File: config.mk
export PLATFORM = asap7
export DESIGN_NAME = mux_n_pipe
export DESIGN_NICKNAME = d
export VERILOG_FILES = /design/src/rtl/mux_n_pipe_pkg.sv /design/src/rtl/mux_n_comb.sv /design/src/rtl/mux_n_pipe.sv
export SDC_FILE = /design/constraint.sdc
export NUM_CORES = 1
export LEC_CHECK = 0
export ABC_AREA = 1
export ABC_CLOCK_PERIOD_IN_PS = 530
export BUFFER_PORTS_ARGS = -buffer_cell BUFx2_ASAP7_75t_R
export CAP_MARGIN = 10
export CORE_MARGIN = 1
export CORE_UTILIZATION = 60
export CORNER = BC
export DETAILED_ROUTE_END_ITERATION = 8
export PLACE_DENSITY = 0.88
export SYNTH_ARGS = -nofsm -noshare
export SYNTH_HDL_FRONTEND = slang
export SYNTH_SLANG_ARGS = --single-unit
File: constraint.sdc
# times in ps, capacitances in fF
create_clock -name clk -period 530 [get_ports clk]
set_input_delay 53 -clock clk [delete_from_list [all_inputs] [get_ports clk]]
set_output_delay 53 -clock clk [all_outputs]
set_load 2 [all_outputs]
File: src/rtl/mux_n_pipe_pkg.sv
// +--------------------------------------------------------------------+
// | mux_n_pipe_pkg : shared width constants and select-width helper    |
// | Revision 1.0                                                       |
// +--------------------------------------------------------------------+
`default_nettype none

package mux_n_pipe_pkg;

  localparam int XLEN = 32;

  // A single-bit select is the minimum, even for two inputs.
  function automatic int sel_width(input int n);
    return (n <= 2) ? 1 : $clog2(n);
  endfunction

endpackage

`default_nettype wire

File: src/rtl/mux_n_comb.sv
// +--------------------------------------------------------------------+
// | mux_n_comb : N-input select mux, zero output on illegal select     |
// | Revision 1.0                                                       |
// +--------------------------------------------------------------------+
`default_nettype none

module mux_n_comb
  import mux_n_pipe_pkg::*;
#(
  parameter int WIDTH = XLEN,
  parameter int N_IN  = 3,
  parameter int SEL_W = sel_width(N_IN)
) (
  input  logic [N_IN*WIDTH-1:0] in_data,
  input  logic [SEL_W-1:0]      sel,
  output logic [WIDTH-1:0]      out_data,
  output logic                  illegal
);

  always_comb begin
    out_data = '0;
    illegal  = 1'b1;
    for (int k = 0; k < N_IN; k++) begin
      if (sel == SEL_W'(k)) begin
        out_data = in_data[k*WIDTH +: WIDTH];
        illegal  = 1'b0;
      end
    end
  end

endmodule

`default_nettype wire

File: src/rtl/mux_n_pipe.sv
// +--------------------------------------------------------------------+
// | mux_n_pipe : registered N-input mux with skid buffer, flush and    |
// |              sticky illegal-select flag. Revision 1.0               |
// +--------------------------------------------------------------------+
`default_nettype none

module mux_n_pipe
  import mux_n_pipe_pkg::*;
#(
  parameter  int WIDTH = XLEN,
  parameter  int N_IN  = 3,
  localparam int SEL_W = sel_width(N_IN)
) (
  input  logic                  clk,
  input  logic                  rst_n,
  input  logic [N_IN*WIDTH-1:0] in_data,
  input  logic [SEL_W-1:0]      in_sel,
  input  logic                  in_valid,
  output logic                  in_ready,
  output logic [WIDTH-1:0]      out_data,
  output logic                  out_valid,
  input  logic                  out_ready,
  input  logic                  flush,
  output logic                  err_sel,
  input  logic                  err_clr
);

  logic [WIDTH-1:0] w_sel_data;
  logic             w_illegal;
  logic             w_accept;

  logic [WIDTH-1:0] r_out_data;
  logic             r_out_valid;
  logic [WIDTH-1:0] r_skid_data;
  logic             r_skid_valid;
  logic             r_err_sel;

  mux_n_comb #(
    .WIDTH (WIDTH),
    .N_IN  (N_IN),
    .SEL_W (SEL_W)
  ) u_mux (
    .in_data  (in_data),
    .sel      (in_sel),
    .out_data (w_sel_data),
    .illegal  (w_illegal)
  );

  // in_ready comes straight from the skid flag, so out_ready never reaches it.
  assign in_ready = !r_skid_valid;
  assign w_accept = in_valid && !r_skid_valid && !flush;

  always_ff @(posedge clk or negedge rst_n) begin
    if (!rst_n) begin
      r_out_data   <= '0;
      r_out_valid  <= 1'b0;
      r_skid_data  <= '0;
      r_skid_valid <= 1'b0;
      r_err_sel    <= 1'b0;
    end else begin
      if (flush) begin
        r_out_valid  <= 1'b0;
        r_skid_valid <= 1'b0;
      end else if (r_skid_valid) begin
        if (out_ready) begin
          r_out_data   <= r_skid_data;
          r_skid_valid <= 1'b0;
        end
      end else if (w_accept) begin
        if (!r_out_valid || out_ready) begin
          r_out_data  <= w_sel_data;
          r_out_valid <= 1'b1;
        end else begin
          r_skid_data  <= w_sel_data;
          r_skid_valid <= 1'b1;
        end
      end else if (r_out_valid && out_ready) begin
        r_out_valid <= 1'b0;
      end

      // A new illegal select takes priority over a same-edge clear.
      if (w_accept && w_illegal) begin
        r_err_sel <= 1'b1;
      end else if (err_clr) begin
        r_err_sel <= 1'b0;
      end
    end
  end

  assign out_data  = r_out_data;
  assign out_valid = r_out_valid;
  assign err_sel   = r_err_sel;

endmodule

`default_nettype wire

Yosys cells after proc, flatten, opt, wreduce, memory -nomap -nowiden
Index checks and enable logic that the tools add are counted.
{"block": "totals", "regBits": 67, "latch_bits": 0, "mem_bits_rw": 0, "romBits": 0, "in_bits": 104, "out_inout_bits": 35, "n_memories": 0}
{"block": "op_classes", "add_sub_neg": 0, "mul": 0, "div_mod_pow": 0, "n_lt_le_gt_ge": 0, "eq_ne": 5, "shift": 0, "mux": 22, "bitwise_logic": 3, "reduce_logical": 16}
{"op": "$mux W32", "count": 7}
{"op": "$mux W1", "count": 15}
{"op": "$reduce_and A4 Y1", "count": 2}
{"op": "$reduce_bool A2 Y1", "count": 3}
{"op": "$logic_and A1 B1 Y1", "count": 4}
{"op": "$ne A2 B2 Y1 const B", "count": 2}
{"op": "$logic_not A1 Y1", "count": 3}
{"op": "$ne A3 B2 Y1 const B", "count": 1}
{"op": "$not A1 Y1", "count": 3}
{"op": "$reduce_and A3 Y1", "count": 1}
{"op": "$reduce_bool A3 Y1", "count": 1}
{"op": "$eq A2 B1 Y1 const B", "count": 1}
{"op": "$eq A2 B2 Y1 const B", "count": 1}
{"op": "$logic_not A2 Y1", "count": 1}
{"op": "$logic_or A1 B1 Y1", "count": 1}

Logic depth before layout (Yosys ltp)
Gate-level depths: netlist of the first run.
{"block": "depth", "ltp_word": 7, "depth_mapped": 8, "mapped_depth_nobuf": 6}

Hierarchy
Synthesis of the first run repeated with hierarchy kept, for this count alone.
{"block": "hier_totals", "cells_unflattened": 590, "area_unflattened_um2": 92.977}
{"mod": "mux_n_pipe", "n_inst": 1, "cells_each": 441, "area_each_um2": 70.494}
{"mod": "mux_n_comb", "n_inst": 1, "cells_each": 149, "area_each_um2": 22.482}

Worst setup path after synthesis of the first run
Ideal clock, no wire load.
{"block": "synth_timing", "path_type": "reg2reg", "start": "reg r_skid_valid", "end": "reg r_out_data[0], in the netlist out_data[0]", "arrival_time_ps": 166.0, "required_time_ps": 514.8, "slack_ps": 348.8, "stages_incl_launch_ff": 7, "n_path_buf": 1, "cell_sequence": "DFFASRHQNx1 > NOR2x1 > NOR2x1 > NAND2x1 > BUFx3 > NAND2x1 > OAI21x1"}
{"block": "synth_between", "elab_chain_cells": 5}
{"item": "from (decl)", "line": "mux_n_pipe.sv:35", "text": "logic r_skid_valid;"}
{"item": "from (signal assigned)", "line": "mux_n_pipe.sv:58", "text": "r_skid_valid <= 1'b0;"}
{"item": "from (signal assigned)", "line": "mux_n_pipe.sv:63", "text": "r_skid_valid <= 1'b0;"}
{"item": "from (signal assigned)", "line": "mux_n_pipe.sv:67", "text": "r_skid_valid <= 1'b0;"}
{"item": "$logic_not A1 Y1", "line": "mux_n_pipe.sv:51", "text": "assign w_accept = in_valid && !r_skid_valid && !flush;"}
{"item": "$logic_and A1 B1 Y1 (2 in series)", "line": "mux_n_pipe.sv:51"}
{"item": "$reduce_bool A2 Y1 (no line)"}
{"item": "$reduce_and A4 Y1 (no line)"}
{"item": "to (signal assigned)", "line": "mux_n_pipe.sv:66", "text": "r_out_data <= r_skid_data;"}
{"item": "to (signal assigned)", "line": "mux_n_pipe.sv:71", "text": "r_out_data <= w_sel_data;"}
{"item": "to (decl)", "line": "mux_n_pipe.sv:32", "text": "logic [WIDTH-1:0] r_out_data;"}
Parallel ways exist; a longest one is shown, timed or not.
A chain may end at the register's enable or synchronous reset.

Final worst setup path of the first run
{"block": "layout_timing", "start": "reg r_skid_valid", "end": "reg r_skid_data[8]"}
{"block": "layout_between", "elab_chain_cells": 4}
{"item": "$logic_not A1 Y1", "line": "mux_n_pipe.sv:51"}
{"item": "$logic_and A1 B1 Y1 (2 in series)", "line": "mux_n_pipe.sv:51"}
{"item": "$reduce_and A4 Y1 (no line) *"}
{"item": "to (signal assigned)", "line": "mux_n_pipe.sv:74", "text": "r_skid_data <= w_sel_data;"}
{"item": "to (decl)", "line": "mux_n_pipe.sv:34", "text": "logic [WIDTH-1:0] r_skid_data;"}
Mark *: on every way between the ends. The rest lies on a longest branch, timed or not.

==> out/metrics.csv, run 1 <==
stage;metric;value;unit
timing;Rel. slew slack;21.5;%
setup_path;CP cell instances;INVx2 > OR2x2 > NOR2x2 > OAI21x1 > NAND2x1;
worst_hold_path;Hold Crit Depth;2;
global_routing;GRT Util Overall;11.4;%
power_and_ir_drop;Clk network pwr share;21.4;%
route;drt first-iter violations;99;
power_and_ir_drop;Worst VDD drop;2110;uV
die;Core Box Area;126;sq um
power_and_ir_drop;Leak Pwr;47.4;nW
route;wire per inst;1.91;um
route;antenna-violating nets left;0;
die;cell row count;41;
setup_path;worst flop-to-flop path endpoint;r_skid_data[8];
finish;post-layout util;72.5;%
clocking;TritonCTS clock tree;done;
worst_hold_path;hold path start;err_clr;
timing;Fin. Hold Viols;0;
route;Residual DRC;0;
logic_synthesis;synth warn;1;
clocking;Post-CTS Repair Setup Buffers;0;
placed_design;GPL Wtd Cong;0.558;
power_and_ir_drop;pwr dens;6350;nW/um^2
placed_design;PortBufs;138;
global_routing;grt ovf;0;
clocking;Clk pin slew, worst setup/hold paths;16;ps
logic_synthesis;post-synthesis xor/xnor area fraction;0;%
route;vias;5552;
logic_synthesis;post-synthesis cell count;581;
placed_design;Final HPWL DP;1150;um
worst_hold_path;Tightest Hold Check Type;input pin to flip-flop;
die;Die Y;13.4;um
setup_path;Largest stage delay, worst path;108;ps
clocking;Root Driver;BUFx4;
clocking;hold_buf cts;0;
run_status;status;complete, no violations;
power_and_ir_drop;Logic pwr share;39.5;%
clocking;H-tree levels;3;
setup_path;slowest CP cell;NOR2x2;
worst_hold_path;Hold EP;err_sel;
timing;Peak Freq;3.13;GHz
finish;final net count;862;
setup_path;CP Launch Type;flip-flop;
clocking;Inserted Clock Buffers;9;
timing;Min Clock Period, post-route;319;ps
setup_path;CP Capture Type;flip-flop;
finish;ANT cells;0;
timing;Pins Over Slew Limit;0;
clocking;later-pin clock latency in the skew report;47;ps
setup_path;Worst EP arrival;351;ps
timing;Fin Clk Skew;3.01;ps
timing;setup TNS;0;ps
global_routing;vias in the first global route;5503;
power_and_ir_drop;Int Pwr;0.000348;W
route;first-pass iteration count of the detailed router;4;
setup_path;R2R Setup Slk;211;ps
setup_path;Crit Path Max Fanout;34;
setup_path;Worst Setup SP;r_skid_valid;
clocking;CTS Sinks;67;
logic_synthesis;post-synth cell types;22;
timing;Worst-Margin Slew;251;ps
clocking;maximum buffer depth of the clock tree;2;
finish;commonest cells after routing, fill and taps aside;NAND2x1, BUFx2, OAI21x1;
finish;Area growth syn-to-layout;17.3;%
logic_synthesis;Seq/Total Area, Yosys;32.8;%
setup_path;Critical R2R Launch;r_skid_valid;
power_and_ir_drop;switching power total;0.000229;W
logic_synthesis;Compound-Gate Fraction of Synth Area;15.2;%
logic_synthesis;main combinational cell family by area after synthesis;simple AND/OR/NAND/NOR gates;
die;die area;179;sq um
logic_synthesis;Cell Area, Synth;77.6;sq um
finish;commonest non-fill, non-tap cell in the layout;NAND2x1;
global_routing;first-pass GRT wire length;2610;um
die;Starting Density;61.8;%
clocking;CTS resizes;0;
timing;final setup fails;0;
die;I/O Pins;139;
setup_path;CP Class;flip-flop to flip-flop;
finish;share of cells above drive strength 1;22.0;%
power_and_ir_drop;sw frac;39.7;%
global_routing;largest net degree at the start of global routing;68;
setup_path;reg2reg path depth;5;
die;Die W;13.4;um
flow_run;Max Cap Viol;0;
power_and_ir_drop;Reg power frac;39.1;%
logic_synthesis;adder-cell share of the synthesized area;0;%
timing;fin crit share;60.3;%
timing;RSZ-0062 raised after global routing;false;
power_and_ir_drop;Pwr Total;0.000578;W
logic_synthesis;simple-gate share of the synthesized area;42.8;%
logic_synthesis;Avg Cell Area, Syn;0.133;sq um
timing;Hold Worst Slack;9.89;ps
route;Final Routed Wirelength;1610;um
route;vias per inst;6.58;
logic_synthesis;flop and latch count out of synthesis;67;
setup_path;worst path required time;562;ps
-- sequential cells by signal, indices dropped and copies added (netlist names) --
register,count
out_valid,1
out_data,32
r_skid_valid,1
err_sel,1
r_skid_data,32
-- stage by stage --
stage	instance area (sq um)	setup WS, ps	std cells
2_1_floorplan	80.4	349	647
3_3_place_gp	89.5	210	829
3_5_place_dp	89.5	208	829
4_1_cts	91.0	220	844
5_1_grt	91.0	203	844
6_report	91.0	211	844
-- worst max-delay path: cells and delay by family, from the launching register on --
family | cells | cell delay (ps)
buf+inv | 1 | 11
simple gates | 3 | 187
compound gates | 1 | 23
flops | 1 | 62
-- cells in the mapped netlist --
master	number	area, sq um
NAND3x1	64	10.3
BUFx2	31	2.26
NOR3x1	32	5.13
AO32x1	1	0.117
TIEHIx1	1	0.0437
INVx2	1	0.0583
NAND2x2	1	0.146
NOR2x2	2	0.292
OA21x2	1	0.102
BUFx3	9	0.787
OAI22x1	1	0.146
NAND2x1	162	14.2
OR2x2	1	0.0875
BUFx6f	1	0.146
OAI21x1	97	11.3
BUFx12f	3	0.787
AND3x1	32	2.80
NOR2x1	3	0.262
INVx1	68	2.97
AOI21x1	1	0.117
INVx3	2	0.146
DFFASRHQNx1	67	25.4
-- cell type report --
cell class,instances,area [sq um]
inverter,71,3.19
clock buffer,13,1.31
timing repair buffer,144,10.6
multi-input combinational,398,45.0
tie,67,2.93
sequential,67,25.4
tap,82,2.39
clock inverter,2,0.146
fill,635,34.6
-- cell families after synthesis --
logic type / Yosys count
other: 1
DFF: 67
and+or+nand+nor: 297
buffers and inverters: 115
AOI/OAI and AO/OA: 101
-- worst max path at each step --
stage | slack, ps | cells past startpoint | endpoint
floorplan | 349 | 6 | out_data[0]
global placement | 210 | 6 | r_skid_valid
detailed placement | 208 | 6 | r_skid_valid
CTS | 220 | 5 | r_skid_data[8]
global route | 203 | 5 | r_skid_data[18]
finish | 211 | 5 | r_skid_data[8]
-- layer usage --
layer	track usage [%]	part of all wire [%]	wire (um)
M2	24.4	33	539
M5	4.73	5.5	88
M7	0	0	0
M4	3.79	12	192
M3	23.2	49	792
M6	0	0	0
-- power by group through the flow --
stage          registers, W  logic [W]  clock network [W]
5_1_grt            0.000228   0.000240           0.000130
2_1_floorplan      0.000227   0.000171                  0
4_1_cts            0.000226   0.000229           0.000125
6_report           0.000226   0.000228           0.000124
3_3_place_gp       0.000228   0.000224                  0
3_5_place_dp       0.000230   0.000228                  0
(Power assumes the default switching activity.)
==> run 2, diff against run 1 <==
--- a/config.mk
+++ b/config.mk
@@ -5,15 +5,15 @@
 export SDC_FILE = /design/constraint.sdc
 export NUM_CORES = 1
 export LEC_CHECK = 0
-export ABC_AREA = 1
-export ABC_CLOCK_PERIOD_IN_PS = 530
+export ABC_AREA = 0
+export ABC_CLOCK_PERIOD_IN_PS = 265
 export BUFFER_PORTS_ARGS = -buffer_cell BUFx2_ASAP7_75t_R
 export CAP_MARGIN = 10
 export CORE_MARGIN = 1
-export CORE_UTILIZATION = 60
+export CORE_UTILIZATION = 48
 export CORNER = BC
 export DETAILED_ROUTE_END_ITERATION = 8
-export PLACE_DENSITY = 0.88
+export PLACE_DENSITY = 0.78
 export SYNTH_ARGS = -nofsm -noshare
 export SYNTH_HDL_FRONTEND = slang
 export SYNTH_SLANG_ARGS = --single-unit
==> constraint.sdc (replaced) <==
# times in ps, capacitances in fF
create_clock -name clk -period 265 [get_ports clk]
set_input_delay 26.5 -clock clk [delete_from_list [all_inputs] [get_ports clk]]
set_output_delay 26.5 -clock clk [all_outputs]
set_load 2 [all_outputs]
==> run 2 against run 1 <==
Against the previous run:
- routed wire length shrank 15%
- final area shrank 17%
- largest cell class unchanged
- via count shrank 12%
- flip-flop and latch count is the same
- critical endpoint is now out_data[25]
- worst hold slack lost 8.9 ps
- critical path type unchanged
==> out/metrics.csv, run 2 <==
stage;metric;value;unit;change
timing;Min Clock Period, post-route;220;ps;-99.0 ps
route;Final Routed Wirelength;1370;um;-15%
global_routing;GRT Util Overall;9.60;%;-1.8 points
logic_synthesis;post-synth cell types;21;;-4.5%
route;drt first-iter violations;193;;+95%
setup_path;Worst EP arrival;252;ps;-99 ps
setup_path;CP Capture Type;flip-flop;;
logic_synthesis;flop and latch count out of synthesis;67;;unchanged
clocking;maximum buffer depth of the clock tree;2;;unchanged
logic_synthesis;Synth Flop Type;DFFASRHQNx1;;
setup_path;worst flop-to-flop path endpoint;out_data[25];;
timing;Rel. slew slack;58.4;%;+37 points
clocking;Inserted Clock Buffers;9;;unchanged
logic_synthesis;Cell Area, Synth;59.4;sq um;-23%
route;vias per inst;6.51;;-1.0%
placed_design;PortBufs;138;;unchanged
die;Starting Density;49.7;%;-12 points
global_routing;vias in the first global route;4797;;-13%
setup_path;CP Launch Type;flip-flop;;
timing;RSZ-0062 raised after global routing;false;;
finish;commonest cells after routing, fill and taps aside;BUFx2, INVx1, DFFASRHQNx1, TIEHIx1, AO21x1;;
setup_path;Crit Path Max Fanout;32;;-5.9%
global_routing;largest net degree at the start of global routing;66;;-2.9%
route;M2 Routed Length;471;um;-13%
timing;final setup fails;0;;unchanged
finish;share of cells above drive strength 1;39.8;%;+18 points
route;DR WL M4;160;um;-17%
clocking;CTS Sinks;67;;unchanged
power_and_ir_drop;pwr dens;16600;nW/um^2;+160%
clocking;H-tree levels;3;;unchanged
route;Residual DRC;0;;unchanged
logic_synthesis;Avg Cell Area, Syn;0.125;sq um;-6.6%
setup_path;worst path required time;296;ps;-265 ps
die;I/O Pins;139;;unchanged
die;cell row count;40;;-2.4%
finish;post-layout util;62.8;%;-9.7 points
global_routing;first-pass GRT wire length;2220;um;-15%
flow_run;Max Cap Viol;0;;unchanged
logic_synthesis;synth warn;1;;unchanged
logic_synthesis;top-count cell post-synth;INVx1;;
die;Die W;13.1;um;-1.8%
logic_synthesis;Seq/Total Area, Yosys;42.7;%;+10 points
route;antenna-violating nets left;0;;unchanged
die;die area;172;sq um;-3.6%
timing;post-route worst setup slack;44.6;ps;-166 ps
logic_synthesis;FFs w/ async S/R, synth;100;%;unchanged
placed_design;Setup WS pre-CTS;48.8;ps;-159 ps
die;Core Box Area;120;sq um;-4.8%
setup_path;CP Class;flip-flop to flip-flop;;
logic_synthesis;share of Yosys cell area claimed by the top area cell type;42.7;%;+10 points
setup_path;Critical R2R Launch;out_valid;;
timing;fin crit share;83.2;%;+23 points
logic_synthesis;post-synth top area cell;DFFASRHQNx1;;
setup_path;R2R Setup Slk;45;ps;-166 ps
finish;Area growth syn-to-layout;26.3;%;
timing;Hold Worst Slack;1.00;ps;-8.88 ps
worst_hold_path;Tightest Hold Check Type;input pin to asynchronous set/reset pin;;
logic_synthesis;commonest cells in the netlist;INVx1, DFFASRHQNx1, AO21x1;;
clocking;later-pin clock latency in the skew report;45;ps;about the same
route;vias;4902;;-12%
placed_design;Final HPWL DP;1000;um;-12%
setup_path;reg2reg path depth;4;;-1
clocking;Clk pin slew, worst setup/hold paths;16;ps;about the same
route;M3 wire length;653;um;-18%
power_and_ir_drop;Leak Pwr;38.5;nW;-19%
global_routing;grt ovf;0;;unchanged
setup_path;Worst Setup SP;out_valid;;
logic_synthesis;post-synthesis cell count;477;;-18%
finish;ANT cells;0;;unchanged
die;Die Y;13.1;um;-1.8%
timing;Peak Freq;4.54;GHz;+45%
timing;Pins Over Slew Limit;0;;unchanged
clocking;Root Driver;BUFx4;;
finish;Layout Cells excl Fill;753;;-11%
clocking;TritonCTS clock tree;done;;
placed_design;placed cell count;735;;-11%
timing;setup TNS;0;ps;unchanged
timing;Fin Clk Skew;2.07;ps;-0.944 ps
logic_synthesis;synth top area cells;DFFASRHQNx1, AO21x1, NAND2x1, OA211x2, OA21x2;;
timing;Fin. Hold Viols;0;;unchanged
timing;Worst-Margin Slew;133;ps;-118 ps
finish;final net count;773;;-10%
placed_design;GPL Wtd Cong;0.536;;-3.9%
power_and_ir_drop;Worst VDD drop;7970;uV;+280%
run_status;status;complete, no violations;;
route;first-pass iteration count of the detailed router;4;;unchanged
finish;commonest non-fill, non-tap cell in the layout;BUFx2;;
route;wire per inst;1.81;um;-5.1%
[run 2: cell count changes in the layout (fill, tap and decap cells not counted), moves of 4 or more]
| cell | change |
|---|---|
| OAI21x1 | -97 |
| NAND3x1 | -64 |
| INVx1 | +6 |
| INVx3 | -4 |
| AND2x2 | +32 |
| AO21x1 | +66 |
| NOR3x1 | -32 |
| OR3x1 | +32 |
| OA211x2 | +32 |
| OA21x2 | +32 |
| NAND2x1 | -97 |
[run 2: kinds of logic after synthesis]
group	count (synthesis)	synth area share, %
buffers and inverters	110	10.5
and+or+nand+nor	166	24.6
other	1	0.0736
DFF	67	42.7
AOI/OAI and AO/OA	133	22.1
[run 2: metrics by stage]
| stage | cell area [sq um] | power (W) |
|---|---|---|
| after floorplan | 62.3 | 0.000829 |
| after global placement | 72.9 | 0.000931 |
| after detailed placement | 72.9 | 0.000939 |
| after CTS | 75.1 | 0.00125 |
| after global routing | 75.1 | 0.00128 |
| final | 75.1 | 0.00124 |
[run 2: layout make-up]
type                       count  area, sq um
inverter                      73         3.19
sequential                    67         25.4
clock buffer                  15         1.94
fill                         707         44.5
tap                           80         2.33
multi-input combinational    299         27.8
tie                           67         2.93
timing repair buffer         152         11.5
[run 2: repair_timing]
| item | CTS | global route |
|---|---|---|
| hold endpoints to repair | 3 | 0 |
| hold buffers | 3 | 0 |
| setup buffers | 0 | 0 |
| gates resized for setup | 0 | 0 |
[run 2: critical path, cell delays in order, from the launching register on]
cell         delay (ps)
DFFASRHQNx1          51
NAND2x1              14
AO221x2              47
OR2x2                55
OA211x2              33
[run 2: metal layers]
metal	global-route usage, %	vias to the layer above	share of wire [%]
M4	3.59	99	12
M6	0	0	0
M1	-	1875	-
M3	18.5	353	48
M2	20.9	2575	35
M5	4.38	0	5.9
M7	0	-	0
[run 2: how the worst max path moves through the flow]
stage / to / slack, ps
6_report: out_data[25] / 45
5_1_grt: out_data[31] / 40
4_1_cts: out_data[31] / 47
3_5_place_dp: out_data[28] / 49
3_3_place_gp: out_data[28] / 52
2_1_floorplan: r_skid_data[10] / 77
[run 2: power breakdown]
part | switching, W | total, W | internal [W]
logic | 0.000177 | 0.000402 | 0.000225
registers | 0.0000671 | 0.000530 | 0.000463
clock network | 0.000128 | 0.000311 | 0.000183
total | 0.000372 | 0.00124 | 0.000872
